--- src/rtl/sync_fifo_param.sv ---
// Single-clock parametrised FIFO with fill count, almost-full/empty thresholds,
// sticky overflow/underflow and synchronous flush. Define SYNC_FIFO_FWFT_EN for first-word fall-through reads.
module sync_fifo_param #(
    parameter int unsigned DATA_W    = 32,
    parameter int unsigned DEPTH     = 8,
    parameter int unsigned AFULL_TH  = 6,
    parameter int unsigned AEMPTY_TH = 1,
    localparam int unsigned ADDR_W   = $clog2(DEPTH)
) (
    input  logic              clk,
    input  logic              rst,
    input  logic              flush,
    input  logic              w_en,
    input  logic [DATA_W-1:0] wdata,
    input  logic              r_en,
    output logic [DATA_W-1:0] rdata,
    output logic              full,
    output logic              empty,
    output logic              almost_full,
    output logic              almost_empty,
    output logic [ADDR_W:0]   count,
    output logic              overflow,
    output logic              underflow
);

    localparam int unsigned PTR_W = ADDR_W + 1;

    logic [DATA_W-1:0] mem [DEPTH];
    logic [PTR_W-1:0]  wptr, rptr;
    logic [PTR_W-1:0]  wptr_d, rptr_d, count_d;
    logic              overflow_d, underflow_d;
    logic              full_d, empty_d, almost_full_d, almost_empty_d;
    logic              wr_ok, rd_ok;

    // Acceptance uses the registered flags, so a same-cycle pop never frees a slot
    // and a same-cycle push never supplies data.
    assign wr_ok = w_en & ~full;
    assign rd_ok = r_en & ~empty;

    // Next-state logic for pointers, count and flags.
    always_comb begin
        wptr_d      = wptr;
        rptr_d      = rptr;
        count_d     = count;
        overflow_d  = overflow;
        underflow_d = underflow;
        if (flush) begin
            wptr_d      = '0;
            rptr_d      = '0;
            count_d     = '0;
            overflow_d  = 1'b0;
            underflow_d = 1'b0;
        end else begin
            if (wr_ok) wptr_d = wptr + PTR_W'(1);
            if (rd_ok) rptr_d = rptr + PTR_W'(1);
            case ({wr_ok, rd_ok})
                2'b10:   count_d = count + PTR_W'(1);
                2'b01:   count_d = count - PTR_W'(1);
                default: count_d = count;
            endcase
            if (w_en && full)  overflow_d  = 1'b1;
            if (r_en && empty) underflow_d = 1'b1;
        end
        full_d         = (count_d == PTR_W'(DEPTH));
        empty_d        = (count_d == '0);
        almost_full_d  = (count_d >= PTR_W'(AFULL_TH));
        almost_empty_d = (count_d <= PTR_W'(AEMPTY_TH));
    end

    always_ff @(posedge clk or negedge rst) begin
        if (!rst) begin
            wptr         <= '0;
            rptr         <= '0;
            count        <= '0;
            overflow     <= 1'b0;
            underflow    <= 1'b0;
            full         <= 1'b0;
            empty        <= 1'b1;
            almost_full  <= 1'b0;
            almost_empty <= 1'b1;
        end else begin
            wptr         <= wptr_d;
            rptr         <= rptr_d;
            count        <= count_d;
            overflow     <= overflow_d;
            underflow    <= underflow_d;
            full         <= full_d;
            empty        <= empty_d;
            almost_full  <= almost_full_d;
            almost_empty <= almost_empty_d;
        end
    end

    // Storage array, deliberately left unreset.
    always_ff @(posedge clk) begin
        if (wr_ok && !flush) mem[wptr[ADDR_W-1:0]] <= wdata;
    end

`ifdef SYNC_FIFO_FWFT_EN
    assign rdata = mem[rptr[ADDR_W-1:0]];
`else
    always_ff @(posedge clk or negedge rst) begin
        if (!rst) begin
            rdata <= '0;
        end else if (rd_ok && !flush) begin
            rdata <= mem[rptr[ADDR_W-1:0]];
        end
    end
`endif

endmodule

--- config.mk ---
export PLATFORM = ihp-sg13g2
export DESIGN_NAME = sync_fifo_param
export DESIGN_NICKNAME = d
export VERILOG_FILES = /design/src/rtl/sync_fifo_param.sv
export SDC_FILE = /design/constraint.sdc
export NUM_CORES = 1
export LEC_CHECK = 0
export ABC_CLOCK_PERIOD_IN_PS = 1350
export BUFFER_PORTS_ARGS = -buffer_cell sg13g2_buf_2
export CAP_MARGIN = 20
export CELL_PAD_IN_SITES_DETAIL_PLACEMENT = 1
export CELL_PAD_IN_SITES_GLOBAL_PLACEMENT = 2
export CORE_ASPECT_RATIO = 0.9
export CORE_MARGIN = 20
export CORE_UTILIZATION = 35
export DETAILED_ROUTE_END_ITERATION = 8
export PLACE_DENSITY_LB_ADDON = 0.1
export SYNTH_ARGS = -nofsm -noshare
export SYNTH_HDL_FRONTEND = slang
export SYNTH_SLANG_ARGS = --single-unit
--- constraint.sdc ---
create_clock -name clk -period 1.35 [get_ports clk]
set_input_delay 0.135 -clock clk [delete_from_list [all_inputs] [get_ports clk]]
set_output_delay 0.135 -clock clk [all_outputs]
set_load 0.05 [all_outputs]
### Word-level counts from Yosys, hierarchy flattened

Memory sizes are Yosys's and may differ from the RTL's. A register that Yosys moved wholly into a read port is not among the register bits.
Cells that the tools add are included.

| operators by class | value |
|---|---|
| $add $sub $neg | 4 |
| magnitude comparators | 2 |
| equality and inequality tests | 3 |
| mux-type cells | 12 |
| bitwise operators | 4 |
| reductions and logical operators | 11 |

Operators by type and width:

| kind | number |
|---|---|
| $mux 4 | 5 |
| $add 4x1->4 const B | 3 |
| $pmux 4 s2 | 1 |
| $reduce_bool 2->1 | 4 |
| $mux 1 | 6 |
| $eq 4x4->1 const B | 1 |
| $ge 4x3->1 const B | 1 |
| $le 4x1->1 const B | 1 |
| $logic_and 1x1->1 | 4 |
| $logic_not 4->1 | 1 |
| $sub 4x1->4 const B | 1 |
| $and 1x1->1 | 2 |
| $eq 2x1->1 const B | 1 |
| $eq 2x2->1 const B | 1 |
| $logic_not 1->1 | 2 |
| $not 1->1 | 2 |

| word-level totals | value |
|---|---|
| register bits after elaboration | 18 |
| bits in writable memories | 256 |
| bits of input ports | 37 |
| logic and storage cells | 46 |
| memories kept | 1 |

Memory list:

| name | depth | width | rd ports | clocked after Yosys merged registers in | write ports | RTL line | text |
|---|---|---|---|---|---|---|---|
| mem | 8 | 32 | 1 | 1 | 1 | 28 | `logic [DATA_W-1:0] mem [DEPTH];` |

### Longest topological paths before layout

Gate-level depths: netlist of run 1.

| depth | value |
|---|---|
| word-level depth | 6 |
| mapped depth | 8 |
| depth with buffers taken out | 5 |

### Worst setup path before layout of run 1

No wires, ideal clock.

| timing path | value |
|---|---|
| path type | reg-to-reg |
| start point | register full |
| end point | memory mem[0][0] |
| setup time | 122 ps |
| arrival time | 1210 ps |
| data required time | 1228 ps |
| slack | 18 ps |
| cell stages (with the launch flop) | 8 |
| buffers on the path | 3 |
| clock period less this slack | 1332 ps |
| cells stage by stage | dfrbpq_1 -> nor2b_2 -> buf_8 -> nand2b_2 -> buf_4 -> nor4_2 -> buf_8 -> mux2_1 |

| on the way | value |
|---|---|
| word-level cells in the longest chain between the ends | 5 |

RTL lines:

| what | RTL line | text |
|---|---|---|
| start: declaration | 17 | `output logic full,` |
| start signal: assignment | 87 | `full <= full_d;` |
| $not 1->1 | 37 | `assign wr_ok = w_en & ~full;` |
| $and 1x1->1 | 37 |  |
| $logic_and 1x1->1 | 96 | `if (wr_ok && !flush) mem[wptr[ADDR_W-1:0]] <= wdata;` |
| $mux 1 | 96 |  |
| $mux 1 (implied by the code) | 96 |  |
| end: declaration | 28 |  |

No other way between the ends.

### Final worst setup path of run 1

| timing path | value |
|---|---|
| start point | register wptr[1] |
| end point | memory mem[7][10] |

RTL lines:

| what | RTL line | text |
|---|---|---|
| start: declaration | 29 | `logic [PTR_W-1:0] wptr, rptr;` |
| start signal: assignment | 82 | `wptr <= wptr_d;` |

Straight into the memory's write port.

==> insert_results.sql, run 1 <==
INSERT INTO impl_metrics (metric_group, metric, value, unit) VALUES
('yosys', 'synth.distinct_cells', '34', ''),
('clock_network', 'post_cts.repair.setup_buffers', '0', ''),
('yosys', 'top_count_cell_post_synth', 'sg13g2_dfrbpq_1', ''),
('final_layout', 'number_of_filler_instances_in_the_final_layout', '4330', ''),
('power_and_ir_drop', 'worst_vdd_drop', '9.944', 'mV'),
('clock_network', 'cts-resized-gates', '0', ''),
('worst_hold_path', 'worst_hold_startpoint', 'w_en', ''),
('timing', 'final.setup.tns', '0', 'ns'),
('global_routing', 'grt_pass1_vias', '9160', ''),
('global_routing', 'grtUsagemetal3', '0.1111', ''),
('global_routing', 'grt.metal2_usage', '0.1394', ''),
('yosys', 'synth_largest_area_cell', 'sg13g2_dfrbpq_1', ''),
('power_and_ir_drop', 'p_total', '28030', 'uW'),
('timing', 'drv_fanout', '0', ''),
('detailed_routing', 'route.detailed.drc', '0', ''),
('clock_network', 'htree_levels', '3', ''),
('yosys', 'synthTopCellsByArea', 'sg13g2_dfrbpq_1 (59%), sg13g2_mux2_1 (18%), sg13g2_mux4_1 (9.7%)', ''),
('detailed_routing', 'avgViaCountPerCell', '5.876', ''),
('timing', 'maxSlewHeadroom', '0.8943', ''),
('final_layout', 'areaGrowthSynthToFinish', '20.04', '%'),
('worst_setup_path', 'setup.reg_to_reg.worst_slack', '0.12', 'ns'),
('detailed_routing', 'drt-total-wl', '44340', 'um'),
('timing', 'drv_slew', '0', ''),
('clock_network', 'worst_skew_pair.late_latency', '0.27', 'ns'),
('global_routing', 'grt.metal4_usage', '0', ''),
('power_and_ir_drop', 'power.leakage', '2.637', 'uW'),
('clock_network', 'tritoncts_clock_tree', 'done', ''),
('clock_network', 'path_clk_slew', '0.02', 'ns'),
('die', 'initial_core_util', '0.3570', ''),
('detailed_routing', 'wl_metal3', '21380', 'um'),
('worst_setup_path', 'cp_data_arrival_time', '1.38', 'ns'),
('detailed_routing', 'wl_on_metal2', '22910', 'um'),
('timing', 'fin_skew', '0.005091', 'ns'),
('detailed_routing', 'vias', '7756', ''),
('yosys', 'seq_area_frac_synth', '0.5925', ''),
('final_layout', 'design.final.nets', '1357', ''),
('die', 'io_count', '79', ''),
('worst_setup_path', 'critical_path.reg2reg.startpoint', 'wptr[1]', ''),
('yosys', 'post_syn_area', '0.02514', 'mm2'),
('detailed_routing', 'wl_per_cell', '33.59', 'um'),
('global_routing', 'grt-busiest-layer', 'Metal2', ''),
('worst_hold_path', 'worstHoldEndpoint', 'overflow', ''),
('die', 'placementRows', '66', ''),
('status', 'run_status', 'complete, no violations', ''),
('yosys', 'synth_flop_type', 'sg13g2_dfrbpq_1', ''),
('global_routing', 'grt_overflow_total', '0', ''),
('yosys', 'netlist_instances', '920', ''),
('timing', 'achievable-frequency', '814.0', 'MHz'),
('worst_setup_path', 'endpoint_kind', 'flop', ''),
('timing', 'final_count_of_negative_setup_slack_endpoints', '0', ''),
('detailed_routing', 'drt-pass1-iter-count', '4', ''),
('worst_setup_path', 'startpoint_type', 'flop', ''),
('worst_setup_path', 'number_of_cells_on_the_worst_reg_to_reg_path', '5', ''),
('clock_network', 'hold_buffers', '0', ''),
('final_layout', 'drive_above_1_share', '0.1606', ''),
('place', 'io_buffer_count', '78', ''),
('clock_network', 'tritoncts_num_sinks', '304', ''),
('final_layout', 'instances_no_fill', '1320', ''),
('detailed_routing', 'dr.first_iter.drc_count', '146', ''),
('yosys', 'post_synthesis_mean_instance_area', '27.32', 'um2'),
('yosys', 'synth-seq-cells', '304', ''),
('timing', 'setup_repair_after_global_routing_missed_its_margin', 'no', ''),
('global_routing', 'grt_max_degree', '9', ''),
('timing', 'fin_crit_sh', '0.9100', ''),
('timing', 'worst_pin_slew', '0.2650', 'ns'),
('detailed_routing', 'antenna_left', '0', ''),
('clock_network', 'ctsRootBufferMaster', 'sg13g2_buf_16', ''),
('die', 'fp.dieW', '322.5', 'um'),
('worst_hold_path', 'worst_hold_path_type', 'in -> reg', ''),
('yosys', 'yosys_warnings', '1', ''),
('worst_setup_path', 'worst-endpoint-required', '1.50', 'ns');
-- how the worst max path moves through the flow --
| stage | end | start |
|---|---|---|
| after global routing | mem[1][18] | full |
| after floorplan | mem[0][0] | full |
| after CTS | mem[7][10] | wptr[1] |
| after global placement | mem[5][18] | w_en |
| after detailed placement | mem[1][18] | w_en |
| final | mem[7][10] | wptr[1] |
-- worst max-delay path, stage by stage (launching register included) --
cell,delay [ns]
sg13g2_dfrbpq_1,0.27
sg13g2_nand2_1,0.21
sg13g2_nor3_2,0.14
sg13g2_buf_4,0.19
sg13g2_buf_1,0.12
sg13g2_mux2_1,0.17
-- cell type report --
class                   instances  area (um2)  share of cell area
flip-flops and latches        304       14890              0.4936
multi-input cells             516        8967              0.2972
clock buffers                  49        2223             0.07366
repair buffers                191        2210             0.07324
tie cells                     256        1858             0.06158
inverters                       4       23.59           0.0007817
-- metrics by stage --
stage          setup slack [ns]  instance area [um2]  hold slack [ns]
4_1_cts                 0.08761                30170          0.01418
2_1_floorplan           0.01804                26990           0.2320
6_report                 0.1215                30170          0.06787
5_1_grt               0.0009492                30170          0.01809
3_5_place_dp            0.06493                27950           0.2786
3_3_place_gp            0.06241                27950           0.2723
-- power breakdown --
group          total [uW]  internal [uW]  switching, uW
Sequential          15600          14900            683
Combinational        4480           2280           2200
Clock                7990           5280           2710
-- flip-flops by register name, summed over array words and instances (netlist names) --
signal,flops
mem,256
rdata,32
count,4
rptr,3
wptr,3
almost_empty,1
almost_full,1
empty,1
full,1
overflow,1
underflow,1
-- cell families after synthesis --
| group | share of synthesized area |
|---|---|
| compound gates | 0.02533 |
| xor+xnor | 0.005197 |
| buf+inv | 0.05053 |
| flops | 0.5925 |
| mux | 0.2843 |
| other cells | 0.0002887 |
| simple gates | 0.04194 |
-- layout by cell type (no fill, tap or decap), drive strengths merged --
cell      n
a21oi    68
a22oi     1
and2      2
and3      3
buf     240
dfrbpq  304
inv       4
mux2    259
mux4     64
nand2     4
nand2b    4
nand3     3
nand3b    2
nand4     1
nor2     46
nor2b    35
nor3      6
nor4      6
o21ai     1
or2       1
or4       1
tiehi   256
xnor2     5
xor2      4
-- routing by layer --
| layer | vias to the layer above | share of wire |
|---|---|---|
| Metal1 | 4169 | - |
| Metal2 | 3575 | 0.52 |
| Metal3 | 12 | 0.48 |
| Metal4 | 0 | 0.0011 |
| Metal5 | - | 0 |
(Power assumes the default switching activity.)
==> inputs of run 2 (changes only) <==
Settings changed: CORE_UTILIZATION 35 to 40.
==> insert_results.sql, run 2 (same netlist as run 1, synthesis figures left out) <==
INSERT INTO impl_metrics (metric_group, metric, value, unit) VALUES
('status', 'run_status', 'complete, no violations', ''),
('timing', 'setup_repair_after_global_routing_missed_its_margin', 'yes', ''),
('power_and_ir_drop', 'power.leakage', '2.107', 'uW'),
('timing', 'setup_ws', '0.02890', 'ns'),
('worst_setup_path', 'startpoint_type', 'input pin', ''),
('timing', 'post-route-min-period', '1.321', 'ns'),
('global_routing', 'grt_max_degree', '9', ''),
('detailed_routing', 'route.detailed.drc', '0', ''),
('final_layout', 'areaGrowthSynthToFinish', '19.47', '%'),
('detailed_routing', 'avgViaCountPerCell', '5.761', ''),
('worst_setup_path', 'worstReg2RegEnd', 'mem[4][29]', ''),
('clock_network', 'tritoncts_num_sinks', '304', ''),
('place', 'place_worst_setup_slack', '0.03846', 'ns'),
('clock_network', 'tritoncts_clock_tree', 'done', ''),
('clock_network', 'ctsRootBufferMaster', 'sg13g2_buf_8', ''),
('die', 'well_tap_count', '0', ''),
('clock_network', 'htree_levels', '3', ''),
('detailed_routing', 'wl_per_cell', '32.65', 'um'),
('global_routing', 'grt_pass1_vias', '8902', ''),
('worst_setup_path', 'worst-endpoint-required', '1.54', 'ns'),
('final_layout', 'design.final.nets', '1365', ''),
('clock_network', 'post_cts.repair.setup_buffers', '0', ''),
('timing', 'report.final.hold_viol_count', '0', ''),
('detailed_routing', 'vias', '7651', ''),
('timing', 'final_count_of_negative_setup_slack_endpoints', '0', ''),
('detailed_routing', 'antenna_left', '0', ''),
('timing', 'drv_fanout', '0', ''),
('global_routing', 'antenna_found_initial', '0', ''),
('final_layout', 'most-common-layout-cells', 'sg13g2_dfrbpq_1 (304), sg13g2_tiehi (256), sg13g2_mux2_1 (255), sg13g2_buf_2 (103), sg13g2_a21oi_1 (68)', ''),
('clock_network', 'clock_buffers_created_by_tritoncts', '47', ''),
('worst_hold_path', 'worst_hold_path_type', 'in -> reg', ''),
('die', 'core_region_area', '0.06187', 'mm2'),
('worst_setup_path', 'endpoint_kind', 'flop', ''),
('worst_setup_path', 'critical_path_class', 'in -> reg', ''),
('worst_setup_path', 'cp_data_arrival_time', '1.51', 'ns'),
('timing', 'maxSlewHeadroom', '0.9070', ''),
('clock_network', 'worst_skew_pair.late_latency', '0.31', 'ns'),
('detailed_routing', 'drt-pass1-iter-count', '4', ''),
('global_routing', 'first_pass_grt_wire_length', '66100', 'um'),
('detailed_routing', 'dr.first_iter.drc_count', '223', ''),
('power_and_ir_drop', 'worst_vdd_drop', '11.29', 'mV'),
('worst_hold_path', 'worstHoldEndpoint', 'underflow', ''),
('final_layout', 'diodes', '0', ''),
('final_layout', 'drive_above_1_share', '0.1611', ''),
('global_routing', 'grt_usage', '0.06760', ''),
('timing', 'fin_skew', '0.009610', 'ns'),
('place', 'placed_area', '0.02794', 'mm2'),
('timing', 'achievable-frequency', '756.9', 'MHz'),
('final_layout', 'layout.cell_area.non_filler', '0.03003', 'mm2'),
('timing', 'drv_slew', '0', ''),
('job', 'drv.max_cap_violation_count', '0', ''),
('detailed_routing', 'drt-total-wl', '43360', 'um'),
('clock_network', 'path_clk_slew', '0.03', 'ns'),
('place', 'place_congestion', '0.4864', ''),
('die', 'placementRows', '62', ''),
('timing', 'fin_crit_sh', '0.9786', ''),
('worst_setup_path', 'critical_path.reg2reg.startpoint', 'full', ''),
('place', 'place.detailed.hpwl', '31960', 'um'),
('die', 'fp.dieW', '304.2', 'um'),
('die', 'io_count', '79', ''),
('die', 'initial_core_util', '0.4063', ''),
('place', 'io_buffer_count', '78', ''),
('worst_hold_path', 'hold_path_depth', '3', ''),
('die', 'die-area', '0.08452', 'mm2'),
('power_and_ir_drop', 'power.density_cell_area', '913.1', 'mW/mm2'),
('final_layout', 'mostFrequentLayoutCell', 'sg13g2_dfrbpq_1', ''),
('final_layout', 'finalCoreUtilization', '0.4854', ''),
('timing', 'worst_pin_slew', '0.2332', 'ns'),
('worst_setup_path', 'timing.critical_path.fanout_max', '8', ''),
('die', 'die-height', '277.8', 'um'),
('clock_network', 'clk_path_buf_depth', '3', ''),
('global_routing', 'grt_overflow_total', '0', ''),
('worst_setup_path', 'number_of_cells_on_the_worst_reg_to_reg_path', '6', ''),
('final_layout', 'max_ffs_per_register', '256', ''),
('worst_setup_path', 'setup.reg_to_reg.worst_slack', '0.12', 'ns'),
('worst_hold_path', 'worst_hold_startpoint', 'r_en', '');
==> run 2: how the worst max path moves through the flow <==
stage / slack (ns) / startpoint / depth (start not counted) / to
finish: 0.03 / w_en / 8 / mem[4][29]
global route: -0.01 / w_en / 8 / mem[5][18]
CTS: 0.01 / w_en / 8 / mem[2][18]
detailed placement: 0.04 / w_en / 7 / mem[2][11]
global placement: 0.04 / w_en / 7 / mem[2][13]
floorplan: 0.02 / full / 7 / mem[0][0]
==> run 2: metal layers <==
| metal | track usage | vias to the layer above | share of wire | routed length [um] |
|---|---|---|---|---|
| Metal5 | 0 | - | 0 | 0 |
| Metal4 | 0 | 0 | 0.0018 | 80 |
| Metal3 | 0.1172 | 10 | 0.47 | 20550 |
| Metal2 | 0.1571 | 3457 | 0.52 | 22730 |
| Metal1 | - | 4184 | - | - |
==> run 2: where the power goes <==
group	switching [uW]	total, uW	internal [uW]
sequential	681	15500	14900
combinational	2210	4490	2280
clock	2600	7380	4780
==> run 2: cell type report <==
cell class	instances	area (um2)
Fill cell	3680	31840
Sequential cell	304	14890
Multi-Input combinational cell	516	8967
Timing Repair Buffer	199	2263
Clock buffer	49	2027
Tie cell	256	1858
Inverter	4	23.59
==> run 2: timing repair <==
item                                   CTS  global route
hold buffers                             2             0
setup endpoints to repair                0            25
endpoints found under the hold margin    3             0
resized for setup                        0             5
==> run 2: worst max-delay path, cell delays in order <==
cell and delay, ns:
sg13g2_dlygate4sd3_1 0.35, sg13g2_buf_2 0.08, sg13g2_nor2b_2 0.16, sg13g2_nand2b_2 0.13, sg13g2_or4_1 0.20, sg13g2_buf_2 0.14, sg13g2_buf_4 0.15, sg13g2_mux2_1 0.17
==> run 2: stage by stage <==
stage | power, uW | hold slack [ns] | setup TNS [ns] | cells
floorplan | 18900 | 0.2320 | 0 | 1175
global placement | 20160 | 0.2717 | 0 | 1277
detailed placement | 20220 | 0.2790 | 0 | 1277
CTS | 27670 | 0.008111 | 0 | 1328
global route | 28430 | 0.01188 | -0.04805 | 1328
finish | 27420 | 0.04568 | 0 | 1328
==> inputs of run 3 (changes only) <==
Settings changed: BUFFER_PORTS_ARGS -buffer_cell sg13g2_buf_2 to -buffer_cell sg13g2_buf_1.
==> insert_results.sql, run 3 (same netlist as run 1, synthesis figures left out) <==
INSERT INTO impl_metrics (metric_group, metric, value, unit) VALUES
('clock_network', 'worst_skew_pair.late_latency', '0.32', 'ns'),
('timing', 'final_count_of_negative_setup_slack_endpoints', '0', ''),
('global_routing', 'antenna_found_initial', '0', ''),
('detailed_routing', 'wl_per_cell', '32.37', 'um'),
('power_and_ir_drop', 'power_share_of_the_sequential_group', '0.569', ''),
('detailed_routing', 'dr.first_iter.drc_count', '189', ''),
('clock_network', 'clk_path_buf_depth', '3', ''),
('power_and_ir_drop', 'power.density_cell_area', '909.3', 'mW/mm2'),
('job', 'drv.max_cap_violation_count', '0', ''),
('timing', 'maxSlewHeadroom', '0.9071', ''),
('worst_setup_path', 'worst-endpoint-required', '1.54', 'ns'),
('worst_hold_path', 'hold_path_depth', '3', ''),
('timing', 'report.final.hold_viol_count', '0', ''),
('final_layout', 'max_ffs_per_register', '256', ''),
('detailed_routing', 'vias', '7729', ''),
('final_layout', 'most-common-layout-cells', 'sg13g2_dfrbpq_1 (304), sg13g2_tiehi (256), sg13g2_mux2_1 (255), sg13g2_buf_1 (134), sg13g2_a21oi_1 (68)', ''),
('global_routing', 'grt_max_degree', '9', ''),
('worst_setup_path', 'cpPeakStageDelay', '0.21', 'ns'),
('detailed_routing', 'drt-pass1-iter-count', '4', ''),
('final_layout', 'design.final.nets', '1373', ''),
('worst_setup_path', 'cp_data_arrival_time', '1.52', 'ns'),
('clock_network', 'tritoncts_clock_tree', 'done', ''),
('die', 'die-area', '0.08452', 'mm2'),
('power_and_ir_drop', 'cell_internal_power', '21800', 'uW'),
('timing', 'hold_ws', '0.07958', 'ns'),
('status', 'run_status', 'complete, no violations', ''),
('die', 'core_region_area', '0.06187', 'mm2'),
('power_and_ir_drop', 'power.leakage', '2.104', 'uW'),
('clock_network', 'clock_buffers_created_by_tritoncts', '47', ''),
('clock_network', 'ctsRootBufferMaster', 'sg13g2_buf_8', ''),
('timing', 'post-route-min-period', '1.332', 'ns'),
('power_and_ir_drop', 'power_frac_comb', '0.159', ''),
('final_layout', 'drive_above_1_share', '0.1018', ''),
('power_and_ir_drop', 'netSwitchingPower', '5474', 'uW'),
('timing', 'fin_crit_sh', '0.9867', ''),
('worst_setup_path', 'number_of_cells_on_the_worst_reg_to_reg_path', '12', ''),
('place', 'place.detailed.hpwl', '31430', 'um'),
('final_layout', 'instances_no_fill', '1336', ''),
('detailed_routing', 'avgViaCountPerCell', '5.785', ''),
('worst_setup_path', 'crit_path_top_delay_cell', 'sg13g2_dfrbpq_1', ''),
('final_layout', 'areaGrowthSynthToFinish', '19.35', '%'),
('global_routing', 'grt_pass1_vias', '9058', ''),
('detailed_routing', 'drt-total-wl', '43250', 'um'),
('final_layout', 'diodes', '0', ''),
('timing', 'achievable-frequency', '750.7', 'MHz'),
('die', 'die-height', '277.8', 'um'),
('timing', 'drv_fanout', '0', ''),
('timing', 'drv_slew', '0', ''),
('die', 'io_count', '79', ''),
('worst_setup_path', 'worstPathCellList', 'nor2b_2 -> nand2_2 -> buf_1 -> buf_1 -> buf_1 -> buf_1 -> buf_1 -> buf_1 -> buf_1 -> buf_1 -> xor2_1 -> nor2_1', ''),
('die', 'placementRows', '62', ''),
('place', 'placedCellCount', '1273', ''),
('worst_setup_path', 'startpoint_type', 'flop', ''),
('worst_setup_path', 'setup.reg_to_reg.worst_slack', '0.02', 'ns'),
('global_routing', 'grt_usage', '0.06765', ''),
('worst_setup_path', 'timing.critical_path.fanout_max', '5', ''),
('detailed_routing', 'antenna_left', '0', ''),
('final_layout', 'mostFrequentLayoutCell', 'sg13g2_dfrbpq_1', ''),
('clock_network', 'tritoncts_num_sinks', '304', ''),
('power_and_ir_drop', 'power_switching_share', '0.2007', ''),
('worst_setup_path', 'critical_path_class', 'reg -> reg', ''),
('clock_network', 'path_clk_slew', '0.03', 'ns'),
('final_layout', 'finalCoreUtilization', '0.4849', ''),
('global_routing', 'grt_overflow_total', '0', ''),
('power_and_ir_drop', 'worst_vdd_drop', '8.755', 'mV'),
('clock_network', 'htree_levels', '3', ''),
('power_and_ir_drop', 'clock_power_share', '0.271', ''),
('global_routing', 'first_pass_grt_wire_length', '66680', 'um'),
('timing', 'fin_skew', '0.008831', 'ns'),
('place', 'placed_area', '0.02780', 'mm2'),
('worst_setup_path', 'crit_path_frequent_cell', 'sg13g2_buf_1', ''),
('detailed_routing', 'route.detailed.drc', '0', ''),
('place', 'place_congestion', '0.4885', ''),
('place', 'io_buffer_count', '78', ''),
('die', 'fp.dieW', '304.2', 'um'),
('worst_hold_path', 'worst_hold_path_type', 'in -> reg', ''),
('die', 'well_tap_count', '0', ''),
('worst_setup_path', 'endpoint_kind', 'flop', ''),
('die', 'initial_core_util', '0.4063', ''),
('timing', 'worst_pin_slew', '0.2330', 'ns'),
('final_layout', 'layout.cell_area.non_filler', '0.03000', 'mm2');
[run 3: power by group through the flow]
stage                     combinational, uW  clock [uW]  sequential [uW]
after floorplan                        2660           0            16200
after global placement                 4350           0            15600
after detailed placement               4380           0            15700
after CTS                              4420        7540            15600
after global routing                   4740        7850            15700
final                                  4340        7400            15500
[run 3: worst max-delay path: cells and delay by family, from the launching register on]
family	cells	cell delay [ns]
xor+xnor	1	0.10
buf+inv	8	0.56
flops	1	0.21
simple gates	3	0.33
[run 3: what timing repair did]
action / 4_1_cts / 5_1_grt
gates resized for setup: 2 / 7
setup buffers: 0 / 12
cloned: 0 / 0
pin swaps: 0 / 3
setup endpoints to repair: 9 / 49
hold buffers: 2 / 0
endpoints found under the hold margin: 2 / 0
[run 3: path summary, 6_finish.rpt]
path                                  end  startpoint
worst min register to register   overflow    overflow
worst max register to register    wptr[1]        full
worst max-delay path              wptr[1]        full
worst min-delay path            underflow        r_en
max in group asynchronous       rdata[14]         rst
min in group asynchronous        count[2]         rst
[run 3: metrics by stage]
step	power, uW	setup TNS, ns	setup WS [ns]
floorplan	18900	0	0.01804
global placement	19990	-0.3160	-0.03382
detailed placement	20040	-0.5652	-0.06290
CTS	27520	0	0.0003837
global route	28300	-0.08434	-0.06952
finish	27280	0	0.01794
[run 3: cell type report]
class,instances,area (um2)
inverters,4,23.59
tie cells,256,1858
fillers,3695,31870
repair buffers,207,2230
multi-input cells,516,8970
clock buffers,49,2027
flip-flops and latches,304,14890
[run 3: metal layers]
| metal | wire length, um | GRT usage | vias up |
|---|---|---|---|
| Metal4 | 23 | 0 | 0 |
| Metal3 | 20450 | 0.1181 | 6 |
| Metal5 | 0 | 0 | - |
| Metal2 | 22780 | 0.1562 | 3511 |
| Metal1 | - | - | 4212 |
